File: src/rtl/display_source_sequencer.sv
// display_source_sequencer
// Round-robin scheduler that shares the 0-19 seven-segment display between
// four 5-bit processor sources. One enabled source is shown at a time; it is
// held for DWELL cycles (auto mode) or until a step button edge, then the
// next enabled source is selected. Values above 19 are clamped and flagged.
module display_source_sequencer #(
    parameter int DWELL = 50000000,
    parameter int CNT_W = 26
) (
    input  logic       clk,
    input  logic       rst_n,
    input  logic [4:0] src0,
    input  logic [4:0] src1,
    input  logic [4:0] src2,
    input  logic [4:0] src3,
    input  logic [3:0] src_en,
    input  logic       mode_auto,
    input  logic       step,
    input  logic       frz,
    output logic [4:0] disp_val,
    output logic [1:0] disp_sel,
    output logic       disp_blank,
    output logic       ovr
);

    typedef enum logic {
        ST_BLANK = 1'b0,
        ST_SHOW  = 1'b1
    } state_t;

    // Counter value on which the auto dwell expires.
    localparam logic [CNT_W-1:0] DWELL_LAST = CNT_W'(DWELL - 1);

    state_t           state_q;
    logic [1:0]       sel_q;
    logic [CNT_W-1:0] cnt_q;
    logic             step_q;
    logic [4:0]       val_q;
    logic             ovr_q;
    logic             blank_q;

    logic [4:0]       src_arr [4];
    logic [4:0]       cur_src;
    logic             step_edge;
    logic             dwell_done;
    logic             cur_off;
    logic             advance;
    logic [1:0]       sel_first_d;
    logic [1:0]       sel_adv_d;
    logic [4:0]       val_d;
    logic             ovr_d;

    // Search the enable mask starting at base (incl=1) or just after base
    // (incl=0), wrapping modulo 4. Falls back to base when nothing else is
    // enabled, so a lone enabled source re-selects itself.
    function automatic logic [1:0] find_enabled(input logic [1:0] base,
                                                input logic [3:0] en,
                                                input logic       incl);
        logic [1:0] res;
        logic [1:0] cand;
        res = base;
        // Walk from the farthest offset down so the nearest match wins.
        for (int k = 3; k >= 0; k--) begin
            cand = base + 2'(k);
            if (en[cand] && ((k != 0) || incl)) begin
                res = cand;
            end
        end
        return res;
    endfunction

    assign src_arr[0] = src0;
    assign src_arr[1] = src1;
    assign src_arr[2] = src2;
    assign src_arr[3] = src3;

    // Advance decision, next-index search and clamping of the shown source.
    always_comb begin
        cur_src     = src_arr[sel_q];
        step_edge   = step & ~step_q;
        dwell_done  = mode_auto && (cnt_q == DWELL_LAST);
        cur_off     = ~src_en[sel_q];
        advance     = dwell_done | step_edge | cur_off;
        sel_first_d = find_enabled(sel_q, src_en, 1'b1);
        sel_adv_d   = find_enabled(sel_q, src_en, 1'b0);
        ovr_d       = (cur_src > 5'd19);
        val_d       = ovr_d ? 5'd19 : cur_src;
    end

    // Sequencer FSM with registered display outputs.
    always_ff @(posedge clk) begin
        if (!rst_n) begin
            state_q <= ST_BLANK;
            sel_q   <= 2'd0;
            cnt_q   <= '0;
            step_q  <= 1'b0;
            val_q   <= 5'd0;
            ovr_q   <= 1'b0;
            blank_q <= 1'b1;
        end else begin
            step_q <= step;
            if (src_en == 4'b0000) begin
                // Nothing to show: park blank; frz has no effect here.
                state_q <= ST_BLANK;
                cnt_q   <= '0;
                val_q   <= 5'd0;
                ovr_q   <= 1'b0;
                blank_q <= 1'b1;
            end else if (state_q == ST_BLANK) begin
                // Leaving blank: take the first enabled source at or after
                // the last index; digits follow one cycle later.
                state_q <= ST_SHOW;
                sel_q   <= sel_first_d;
                cnt_q   <= '0;
                blank_q <= 1'b0;
            end else begin
                blank_q <= 1'b0;
                if (advance) begin
                    sel_q <= sel_adv_d;
                    cnt_q <= '0;
                end else if (mode_auto) begin
                    cnt_q <= cnt_q + 1'b1;
                end else begin
                    cnt_q <= '0;
                end
                // Freeze holds the digits while the index keeps moving.
                if (!frz) begin
                    val_q <= val_d;
                    ovr_q <= ovr_d;
                end
            end
        end
    end

    assign disp_val   = val_q;
    assign disp_sel   = sel_q;
    assign disp_blank = blank_q;
    assign ovr        = ovr_q;

endmodule
File: config.mk
export PLATFORM = asap7
export DESIGN_NAME = display_source_sequencer
export DESIGN_NICKNAME = d
export VERILOG_FILES = /design/src/rtl/display_source_sequencer.sv
export SDC_FILE = /design/constraint.sdc
export NUM_CORES = 1
export LEC_CHECK = 0
export ABC_AREA = 1
export BUFFER_PORTS_ARGS = -buffer_cell BUFx2_ASAP7_75t_R
export CORE_ASPECT_RATIO = 1.5
export CORE_MARGIN = 2
export CORE_UTILIZATION = 58
export CORNER = TC
export CTS_BUF_LIST = BUFx16f_ASAP7_75t_R
export DETAILED_ROUTE_END_ITERATION = 16
export PLACE_DENSITY = 0.78
export SKIP_CTS_REPAIR_TIMING = 1
export SYNTH_ARGS = -nofsm -noshare
export SYNTH_HDL_FRONTEND = slang
export SYNTH_SLANG_ARGS = --single-unit
File: constraint.sdc
# times in ps, capacitances in fF
create_clock -name clk -period 290 [get_ports clk]
set_input_delay 0 -clock clk [delete_from_list [all_inputs] [get_ports clk]]
set_output_delay 0 -clock clk [all_outputs]
set_load 1 [all_outputs]
Word level (Yosys, flattened, before mapping)
Cells that the tools add are included.

word-level totals
  register bits = 37
  bits in latches = 0
  memory bits (writable) = 0
  bits in read-only memories = 0
  logic and storage cells = 57
  memories = 0

cells by class
  add/sub/neg operators = 4
  multipliers = 0
  divide/modulo/power cells = 0
  order comparisons = 6
  equal/unequal tests = 3
  shift operators = 0
  muxes and demuxes = 20
  bitwise gates (word level) = 11
  reductions and logical operators = 6

operator list
  operator                                                                      count
  26-bit by 1-bit adder with 26-bit output, second input constant               1
  26-bit equality test, second input constant                                   1
  5-bit 2-to-1 mux                                                              3
  2-bit by 3-bit less-than comparator with 1-bit output, second input constant  4
  2-bit 2-to-1 mux                                                              6
  5-bit binary-select mux with 2-bit select                                     1
  1-bit binary-select mux with 2-bit select                                     4
  1-bit inverter                                                                7
  1-bit 2-to-1 mux                                                              6
  5-bit greater-than comparator, second input constant                          1
  5-bit OR reduction                                                            1
  2-bit adder, second input constant                                            2
  4-bit logical NOT                                                             1
  3-bit >= comparator, second input constant                                    1
  2-bit inverter with 3-bit output                                              1
  3-bit AND reduction                                                           1
  2-bit by 1-bit adder with 2-bit output, second input constant                 1
  2-bit by 1-bit inequality test with 1-bit output, second input constant       1
  2-bit inequality test, second input constant                                  1
  1-bit bitwise OR                                                              2
  2-bit AND reduction                                                           1
  2-bit OR reduction                                                            1
  1-bit AND                                                                     1
  1-bit logical AND                                                             1

Depth between registers and ports, before layout
Gate-level depths: netlist of the first run.

  word-level depth = 8
  gate-level depth with buffers = 10
  depth with buffers taken out = 9

Worst setup path after synthesis of the first run
No wires, ideal clock.

  path kind = register to register
  start = register cnt_q[0]
  end = register cnt_q[18]
  library setup time = 20.1 ps
  arrival time = 244.0 ps
  data required time = 269.9 ps
  setup slack = 25.8 ps
  stages on the path, launching flop included = 10
  path buffers = 1
  clock period less this slack = 264.2 ps
  cells stage by stage = DFFHQNx1 > NOR2x2 > NAND2x2 > OR2x2 > BUFx6f > NOR2x2 > NAND3x2 > NOR2x2 > INVx2 > AND3x2

between the ends
  word-level cells in the longest chain between the ends = 5
  elaborated cells between the ends (all ways) = 6
  classes of those cells = 1 x add/sub; 1 x eq/ne; 2 x bitwise; 2 x reduce/logical

ends and longest elaborated chain
  item                                                                              line  source
  start: declaration                                                                36    logic [CNT_W-1:0] cnt_q;
  start signal: assignment                                                          122   cnt_q <= cnt_q + 1'b1;
  branches (longest 5 deep; another with 26-bit by 1-bit adder with 26-bit output)  --

Parallel ways; which one is timed is not known.
A chain may end at the register's enable or synchronous reset.

Worst setup path in the final report of the first run
  start = register cnt_q[0]
  end = register cnt_q[20]

Same word-level chain as after synthesis.

==> results of run 1 <==
## sequential cells by signal, summed over array words and instances (netlist names)
name	cells
disp_sel	2
disp_blank	1
ovr	1
cnt_q	26
state_q	1
disp_val	5
step_q	1
## per-layer routing
layer / routed length (um) / vias up / global-route usage (%)
M1: - / 1079 / -
M2: 242 / 1310 / 11.06
M3: 361 / 87 / 13.21
M4: 36 / 21 / 1.336
M5: 17 / 0 / 1.697
M6: 0 / 0 / 0
M7: 0 / - / 0
## logic make-up (layout without fill, tap and decap cells)
group	count (synthesis)	after routing
compound gates	64	64
xor+xnor	6	6
buf+inv	60	115
flops	37	37
simple gates	144	144
## through the flow
stage / instance area, um2 / hold slack [ps] / utilization (%)
after CTS: 44.24 / -17.48 / 72.85
final: 44.45 / 2.642 / 73.21
after global placement: 42.19 / 24.61 / 69.48
after detailed placement: 42.19 / 25.65 / 69.48
after global routing: 44.45 / 1.967 / 73.21
after floorplan: 37.08 / 6.046 / -
## cells in the mapped netlist
master	number	area share (%)
AND2x2	14	3.3
AND3x1	17	4.0
AND3x2	1	0.28
AND3x4	1	0.55
AND4x1	2	0.55
AO21x1	10	2.4
AOI211x1	2	0.94
AOI21x1	18	5.7
BUFx12f	1	0.71
BUFx2	2	0.39
BUFx4f	1	0.31
BUFx6f	3	1.2
DFFHQNx1	37	29
INVx1	47	5.5
INVx2	5	0.79
INVx8	1	0.39
NAND2x1	46	11
NAND2x2	2	0.79
NAND3x1	3	1.3
NAND3x2	4	3.1
NOR2x1	42	9.9
NOR2x2	8	3.1
NOR3x1	1	0.43
NOR3x2	1	0.79
OA211x2	1	0.31
OA21x2	11	3.0
OA22x2	3	1.2
OAI21x1	19	6.0
OR2x2	1	0.24
OR3x1	1	0.24
XNOR2x2	1	0.43
XOR2x2	5	2.2
## layout by cell type, fill, tap and decap left out, types with 2 or more instances in the layout
cell type	count
NOR2x2	8
BUFx2	40
XOR2x2	5
INVx2	7
NAND2x2	2
OAI21x1	19
BUFx6f	2
OA22x2	3
BUFx3	12
OA21x2	11
AND3x1	17
AND4x1	2
AOI211x1	2
DFFHQNx1	37
NAND3x1	3
AOI21x1	18
BUFx16f	6
NAND3x2	4
NAND2x1	46
AO21x1	10
AND2x2	14
NOR2x1	42
INVx1	47
## final timing paths
path / startpoint / end
setup reg to reg: cnt_q[0]$_SDFF_PP0_ / cnt_q[20]$_SDFF_PP0_
hold / removal: step / step_q$_SDFF_PN0_
hold reg to reg: cnt_q[21]$_SDFF_PP0_ / cnt_q[21]$_SDFF_PP0_
setup / recovery: cnt_q[0]$_SDFF_PP0_ / cnt_q[20]$_SDFF_PP0_
## worst max-delay path, delay by kind of cell, from the launching register on
kind / cells / cell delay [ps]
DFF: 1 / 65
and+or+nand+nor: 8 / 178
buffers and inverters: 1 / 13
## report_power, final
group          total (uW)  leakage (uW)  switching [uW]  internal, uW
clock network         208       0.00317            64.1           144
logic                 183        0.0268             104          79.9
registers             168       0.00816            4.84           164
total                 560        0.0382             173           387
## area by class of cell
| cell class | instances | area, um2 | share of cell area [%] |
|---|---|---|---|
| timing repair buffer | 54 | 4.257 | 9.577 |
| tap | 70 | 2.041 | 4.592 |
| clock inverter | 2 | 0.1166 | 0.2624 |
| inverter | 53 | 2.493 | 5.608 |
| clock buffer | 6 | 1.925 | 4.329 |
| multi-input combinational | 214 | 22.83 | 51.36 |
| sequential | 37 | 10.79 | 24.27 |
==> run metrics, run 1 <==
Final Slew Violations 0; CP Data Required Time 317 ps; worst path arrival time 299 ps; Die Height 13.79 um; Top cell by count, worst path NOR2x2; Avg Cell Area, Syn 0.1192 um2; share of synthesized cell area in full adder, half adder and majority cells 0%; largest net degree at the start of global routing 16; Seq cells post-synth 37; Compound-Gate Fraction of Synth Area 19.47%; final WL 657 um; clock skew 2.439 ps; Cell variety after synth 32; diode count 0; 1st-iter DRT viols 20; Die X 10.53 um; max-cap viol count 0; status complete, no violations; syn nets 340; nets@finish 394; Period minus WS final 271.6 ps; simple-gate area share of the yosys netlist 39.52%; Worst-path clk slew 10 ps; startpoint type of the worst setup path flip-flop; detailed-route DRC error count 0; Initial Util 61.06%; H-Tree Depth 2; worst skew pair latency 40 ps; die area 145.2 um2; CTS tree done; Finished Layout Cells 436; CP Max Fanout 5; # clock sinks 37; final critical-path share of the clock period 93.66%; Hold Crit Depth 3; Max Clk Rate 3682 MHz; per-cell routed wire length 1.507 um; slack of the critical path 18.38 ps; fraction of layout cells with a size suffix above 1 33.06%; global-route wire length before repair 1.106 mm; Ports 38; CP Capture Type flip-flop; total power divided by cell area 12600 mW/mm2; total track usage 5.718%; post-placement cell count 425; RSZ-0062 raised after global routing false; port bufs 37; Antenna Nets Post-Route 0; Max IR drop VDD 5.898 mV; total CTS buffers 5; Worst Max-Slew Pin Slew 49.38 ps; CP peak stage delay 65 ps; relative slew slack 84.57%; Post-Place Setup Slack 15.23 ps; FF-to-FF setup slack 18 ps; DPL Wire Length 549.2 um; yosys warns 1; Longest Clk Path Bufs 2; Setup CP Type reg -> reg; Setup violations, final 0; FP Rows 35; worst min path class in -> reg; Register-to-Register Path Depth 9; Mapped Cells 311; gr ovfl total 0; vias in the first global route 2540; slowest CP cell DFFHQNx1; Overall Power 560.0 uW; largest family of logic cells by synthesized area simple AND/OR/NAND/NOR gates; router iterations before antenna repair 2; # fillers 358; post-synthesis cell area 37.08 um2; Avg Vias per Cell 5.727; final hold viol count 0; vias 2497; Area Overhead vs Synth 19.90%; CP Cell Sequence NOR2x2, NAND2x2, OR2x2, NOR2x2, NAND3x2, NOR2x2, NAND2x1, INVx2, NOR2x2; Core ar. 60.73 um2; sequential share of the synthesized area 29.10%; Lkg Pwr 0.03816 uW; post-synthesis xor/xnor area fraction 2.595%; setup TNS 0 ps; gp weighted congestion 0.5686; root buffer cell BUFx16f
No activity file was read; power rests on OpenSTA's default activity.
==> run 2, diff against run 1 <==
==> constraint.sdc (replaced) <==
# times in ps, capacitances in fF
create_clock -name clk -period 250 [get_ports clk]
set_input_delay 0 -clock clk [delete_from_list [all_inputs] [get_ports clk]]
set_output_delay 0 -clock clk [all_outputs]
set_load 1 [all_outputs]
==> run 2 against run 1 <==
The run now ends with negative setup slack unresolved. Global-route usage increased by 0.48 points. Sequential cell count unchanged. Critical path depth is the same. Clock-buffer cell count did not move. Clock skew increased by 0.089 ps. Design area increased by 11%. Power increased by 20%. Sequential share of layout area is 2.5 points lower. Register-to-register slack lost 20 ps. Final cell count grew 12%. Critical path type unchanged. Maximum frequency grew 7.8%.
==> run metrics, run 2 (same netlist as run 1, synthesis figures left out) <==
# clock sinks 37 (unchanged); slack of the critical path -2.004 ps (was 18.38 ps); vias in the first global route 2745 (was 2540); Ports 38 (unchanged); total track usage 6.199% (was 5.718%); worst min path class in -> reg (unchanged); relative slew slack 81.92% (was 84.57%); detailed-route DRC error count 0 (unchanged); CP Max Fanout 6 (was 5); setup TNS -10.93 ps (was 0 ps); FF-to-FF setup slack -2 ps (was 18 ps); CP Cell Sequence BUFx3, NOR2x1, NAND2x1, NOR2x1, NAND2x1, NOR2x1, NOR3x2, BUFx3, AND3x1 (was NOR2x2, NAND2x2, OR2x2, NOR2x2, NAND3x2, NOR2x2, NAND2x1, INVx2, NOR2x2); FF-to-FF End cnt_q[15]$_SDFF_PP0_ (was cnt_q[20]$_SDFF_PP0_); CP peak stage delay 53 ps (was 65 ps); Setup CP Type reg -> reg (unchanged); final hold viol count 0 (unchanged); max reg flops 26 (unchanged); Critical R2R Launch cnt_q[4]$_SDFF_PP0_ (was cnt_q[0]$_SDFF_PP0_); CP Data Required Time 278 ps (was 317 ps); FP Rows 35 (unchanged); Finished Core Util 81.54% (was 73.21%); port bufs 37 (unchanged); gp weighted congestion 0.5689 (was 0.5686); total power divided by cell area 13570 mW/mm2 (was 12600 mW/mm2); largest net degree at the start of global routing 13 (was 16); # fillers 322 (was 358); total CTS buffers 5 (unchanged); Setup violations, final 12 (was 0); hold_sp step (unchanged); startpoint type of the worst setup path flip-flop (unchanged); M4 wire length 39 um (was 36 um); Worst-path clk slew 10 ps (about the same); Initial Util 61.06% (unchanged); Hold Path End step_q$_SDFF_PN0_ (unchanged); Die Height 13.79 um (unchanged); commonest non-fill, non-tap cell in the layout BUFx3 (was INVx1); nets@finish 446 (was 394); wl on M2 261 um (was 242 um); Most flops, register cnt_q (unchanged); Area Overhead vs Synth 33.54% (was 19.90%); Lkg Pwr 0.04944 uW (was 0.03816 uW); Max Clk Rate 3968 MHz (was 3682 MHz); failing checks negative setup slack; root buffer cell BUFx16f (unchanged); Register-to-Register Path Depth 9 (unchanged); Hold Worst Slack 2.080 ps (was 2.642 ps); Longest Clk Path Bufs 2 (unchanged); final critical-path share of the clock period 100.8% (was 93.66%); Core ar. 60.73 um2 (unchanged); Final Slew Violations 0 (unchanged); gr ovfl total 0 (unchanged); CP top delay family simple AND/OR/NAND/NOR gates (unchanged); final WL 724 um (was 657 um); CTS tree done (unchanged); worst path arrival time 280 ps (was 299 ps); diode count 0 (unchanged); router iterations before antenna repair 3 (was 2); CP Capture Type flip-flop (unchanged); per-cell routed wire length 1.484 um (was 1.507 um); Die X 10.53 um (unchanged); Antenna Nets Post-Route 0 (unchanged); RSZ-0062 raised after global routing true (was false); Avg Vias per Cell 5.592 (was 5.727); max-cap viol count 0 (unchanged); vias 2729 (was 2497); Top cell by count, worst path NOR2x1 (was NOR2x2); H-Tree Depth 2 (unchanged); status finished, violations left (was complete, no violations); 1st-iter DRT viols 32 (was 20); Period minus WS final 252.0 ps (was 271.6 ps); Buf/Inv on CP 2 (was 1); commonest non-fill, non-tap cells in the layout BUFx3 (58), INVx1 (47), NAND2x1 (46) (was INVx1 (47), NAND2x1 (46), NOR2x1 (42)); Worst Max-Slew Pin Slew 57.85 ps (was 49.38 ps); global-route wire length before repair 1.197 mm (was 1.106 mm); fraction of layout cells with a size suffix above 1 41.63% (was 33.06%); slowest CP cell DFFHQNx1 (unchanged); Max IR drop VDD 4.099 mV (was 5.898 mV); DPL Wire Length 587.2 um (was 549.2 um); M3 wire length 408 um (was 361 um); worst skew pair latency 40 ps (about the same); die area 145.2 um2 (unchanged); clock skew 2.528 ps (was 2.439 ps); Hold Crit Depth 3 (unchanged)
==> run 2: tightest hold or removal path, stage by stage <==
cell    delay, ps
BUFx2          17
AND2x2         19
BUFx2          17
==> run 2: worst max-delay path by stage <==
stage                           endpoint  cells after the start  slack, ps                  from
floorplan           cnt_q[18]$_SDFF_PP0_                      9        -13   cnt_q[0]$_SDFF_PP0_
global placement    cnt_q[24]$_SDFF_PP0_                     10         -7  cnt_q[10]$_SDFF_PP0_
detailed placement  cnt_q[24]$_SDFF_PP0_                     10        -12  cnt_q[10]$_SDFF_PP0_
CTS                 cnt_q[24]$_SDFF_PP0_                     10         -9   cnt_q[8]$_SDFF_PP0_
global route        cnt_q[15]$_SDFF_PP0_                      9        -13   cnt_q[8]$_SDFF_PP0_
finish              cnt_q[15]$_SDFF_PP0_                      9         -2   cnt_q[4]$_SDFF_PP0_
==> run 2: per-stage QoR <==
stage	setup WS (ps)	power (uW)	instances	area, um2
3_5_place_dp	-11.56	429.4	471	46.34
6_report	-2.004	671.7	488	49.51
3_3_place_gp	-6.927	427.9	471	46.34
4_1_cts	-8.943	670.5	479	48.38
2_1_floorplan	-13.16	381.7	311	37.08
5_1_grt	-12.68	690.2	488	49.51
==> run 2: layout make-up <==
cell class | count | area, um2 | area share (%)
multi-input combinational | 214 | 23.09 | 46.64
sequential | 37 | 10.79 | 21.79
timing repair buffer | 106 | 9.054 | 18.29
inverter | 53 | 2.493 | 5.035
tap | 70 | 2.041 | 4.122
clock buffer | 6 | 1.925 | 3.887
clock inverter | 2 | 0.1166 | 0.2356
==> run 2: power breakdown <==
group | switching (uW) | internal (uW)
Sequential | 5.77 | 190
Combinational | 124 | 110
Clock | 75.6 | 167
Total | 205 | 467
==> run 2: metal layers <==
metal,vias to the layer above,track usage (%),part of all wire [%]
M5,2,1.475,1.9
M3,88,14.96,56
M6,0,0,0
M7,-,0,0
M1,1183,-,-
M2,1442,11.61,36
M4,14,1.391,5.4
==> run 3, diff against run 2 <==
--- a/config.mk
+++ b/config.mk
@@ -9,11 +9,11 @@
 export BUFFER_PORTS_ARGS = -buffer_cell BUFx2_ASAP7_75t_R
 export CORE_ASPECT_RATIO = 1.5
 export CORE_MARGIN = 2
-export CORE_UTILIZATION = 58
+export CORE_UTILIZATION = 60
 export CORNER = TC
 export CTS_BUF_LIST = BUFx16f_ASAP7_75t_R
 export DETAILED_ROUTE_END_ITERATION = 16
-export PLACE_DENSITY = 0.78
+export PLACE_DENSITY = 0.81
 export SKIP_CTS_REPAIR_TIMING = 1
 export SYNTH_ARGS = -nofsm -noshare
 export SYNTH_HDL_FRONTEND = slang
==> constraint.sdc (replaced) <==
# times in ps, capacitances in fF
create_clock -name clk -period 310 [get_ports clk]
set_input_delay 0 -clock clk [delete_from_list [all_inputs] [get_ports clk]]
set_output_delay 0 -clock clk [all_outputs]
set_load 1 [all_outputs]
==> run 3 against run 2 <==
The run now ends clean. Critical path type unchanged. Global-route usage fell by 0.43 points. Critical endpoint is now cnt_q[20]$_SDFF_PP0_. Register-to-register slack improved by 20 ps. Setup slack improved by 20 ps. Power fell by 26%.
==> run metrics, run 3 (same netlist as run 1, synthesis figures left out) <==
total power divided by cell area 11340 mW/mm2 (was 13570 mW/mm2); setup TNS 0 ps (was -10.93 ps); commonest non-fill, non-tap cell in the layout INVx1 (was BUFx3); CP top delay family buffers and inverters (was simple AND/OR/NAND/NOR gates); vias 2473 (was 2729); total CTS buffers 5 (unchanged); commonest non-fill, non-tap cells in the layout INVx1 (48), NAND2x1 (46), NOR2x1 (42) (was BUFx3 (58), INVx1 (47), NAND2x1 (46)); Avg Vias per Cell 5.711 (was 5.592); max-cap viol count 0 (unchanged); Finished Layout Cells 433 (was 488); final hold viol count 0 (unchanged); fraction of layout cells with a size suffix above 1 32.23% (was 41.63%); nets@finish 391 (was 446); Max Clk Rate 3423 MHz (was 3968 MHz); DP Area 41.93 um2 (was 46.34 um2); post-placement cell count 422 (was 471); DPL Wire Length 534.8 um (was 587.2 um); Area Overhead vs Synth 18.48% (was 33.54%); slowest CP cell DFFHQNx1 (unchanged); CP Max Fanout 19 (was 6); final WL 639 um (was 724 um); total track usage 5.765% (was 6.199%); worst min path class in -> reg (unchanged); root buffer cell BUFx16f (unchanged); CP Data Required Time 336 ps (was 278 ps); CP Capture Type flip-flop (unchanged); port bufs 37 (unchanged); CP peak stage delay 51 ps (was 53 ps); vias in the first global route 2510 (was 2745); gp weighted congestion 0.5651 (was 0.5689); Final Slew Violations 0 (unchanged); # clock sinks 37 (unchanged); Most flops, register cnt_q (unchanged); H-Tree Depth 2 (unchanged); CP Cell Sequence BUFx6f, INVx8, NAND2x2, AOI21x1, OA21x2, INVx2, NOR3x2, BUFx3, OAI21x1, NOR2x2 (was BUFx3, NOR2x1, NAND2x1, NOR2x1, NAND2x1, NOR2x1, NOR3x2, BUFx3, AND3x1); Worst Max-Slew Pin Slew 61.53 ps (was 57.85 ps); detailed-route DRC error count 0 (unchanged); per-cell routed wire length 1.476 um (was 1.484 um); gr ovfl total 0 (unchanged); CTS tree done (unchanged); max reg flops 26 (unchanged); Core ar. 59.71 um2 (was 60.73 um2); global-route wire length before repair 1.084 mm (was 1.197 mm); relative slew slack 80.77% (was 81.92%); Max IR drop VDD 4.254 mV (was 4.099 mV); worst path arrival time 318 ps (was 280 ps); worst skew pair latency 40 ps (about the same); die area 142.0 um2 (was 145.2 um2); Antenna Nets Post-Route 0 (unchanged); Longest Clk Path Bufs 2 (unchanged); Overall Power 498.1 uW (was 671.7 uW); clock skew 2.779 ps (was 2.528 ps); Period minus WS final 292.2 ps (was 252.0 ps); FP Rows 35 (unchanged); Final Cell Area 43.93 um2 (was 49.51 um2); RSZ-0062 raised after global routing false (was true); Lkg Pwr 0.03714 uW (was 0.04944 uW); Die X 10.42 um (was 10.53 um); final critical-path share of the clock period 94.25% (was 100.8%); Setup CP Type reg -> reg (unchanged); 1st-iter DRT viols 21 (was 32); largest net degree at the start of global routing 20 (was 13); status complete, no violations (was finished, violations left); Setup violations, final 0 (was 12); router iterations before antenna repair 2 (was 3); Die Height 13.63 um (was 13.79 um); diode count 0 (unchanged); Ports 38 (unchanged); startpoint type of the worst setup path flip-flop (unchanged); Worst-path clk slew 10 ps (about the same); Buf/Inv on CP 4 (was 2); Initial Util 62.10% (was 61.06%)
==> run 3: changes by cell type in the layout (fill, tap and decap cells not counted), sizes merged <==
cell,delta
BUF,-56
INV,+1
==> run 3: report_power, final <==
group / internal [uW] / total, uW / switching, uW / leakage, uW
combinational: 73.3 / 170 / 96.6 / 0.0263
sequential: 153 / 158 / 4.50 / 0.00816
clock: 114 / 171 / 56.8 / 0.00271
total: 340 / 498 / 158 / 0.0371
==> run 3: worst paths after layout <==
check | start | end | slack (ps) | cells past startpoint
setup reg to reg | disp_sel[0]$_SDFFE_PN0P_ | cnt_q[20]$_SDFF_PP0_ | 18 | 10
setup / recovery | disp_sel[0]$_SDFFE_PN0P_ | cnt_q[20]$_SDFF_PP0_ | 18 | 10
hold / removal | step | step_q$_SDFF_PN0_ | 3 | 3
hold reg to reg | cnt_q[21]$_SDFF_PP0_ | cnt_q[21]$_SDFF_PP0_ | 54 | 1
==> run 3: layout make-up <==
cell class                      count  area (um2)
Multi-Input combinational cell    214       22.83
Fill cell                         319       15.78
Sequential cell                    37       10.79
Timing Repair Buffer               51       3.995
Inverter                           53       2.493
Tap cell                           70       2.041
Clock buffer                        5       1.604
Clock inverter                      3      0.1750
==> run 3: tightest hold or removal path: stages <==
cell	delay, ps
BUFx2	17
AND2x2	20
BUFx2	18
==> run 3: routing by layer <==
metal  up-vias  wire length, um  track usage (%)  part of all wire [%]
M1        1072                -                -                     -
M2        1306              249            11.28                    39
M3          79              340            13.20                    53
M4          16               28            1.236                   4.4
M5           0               20            1.936                   3.1
M6           0                0                0                     0
M7           -                0                0                     0
==> run 3: through the flow <==
| stage | setup slack (ps) | utilization [%] | hold WS [ps] |
|---|---|---|---|
| floorplan | 45.84 | - | 6.046 |
| global placement | 20.37 | 70.23 | 24.79 |
| detailed placement | 17.14 | 70.23 | 25.29 |
| CTS | 19.55 | 73.21 | -17.29 |
| global route | 6.709 | 73.58 | 2.589 |
| finish | 17.82 | 73.58 | 3.159 |
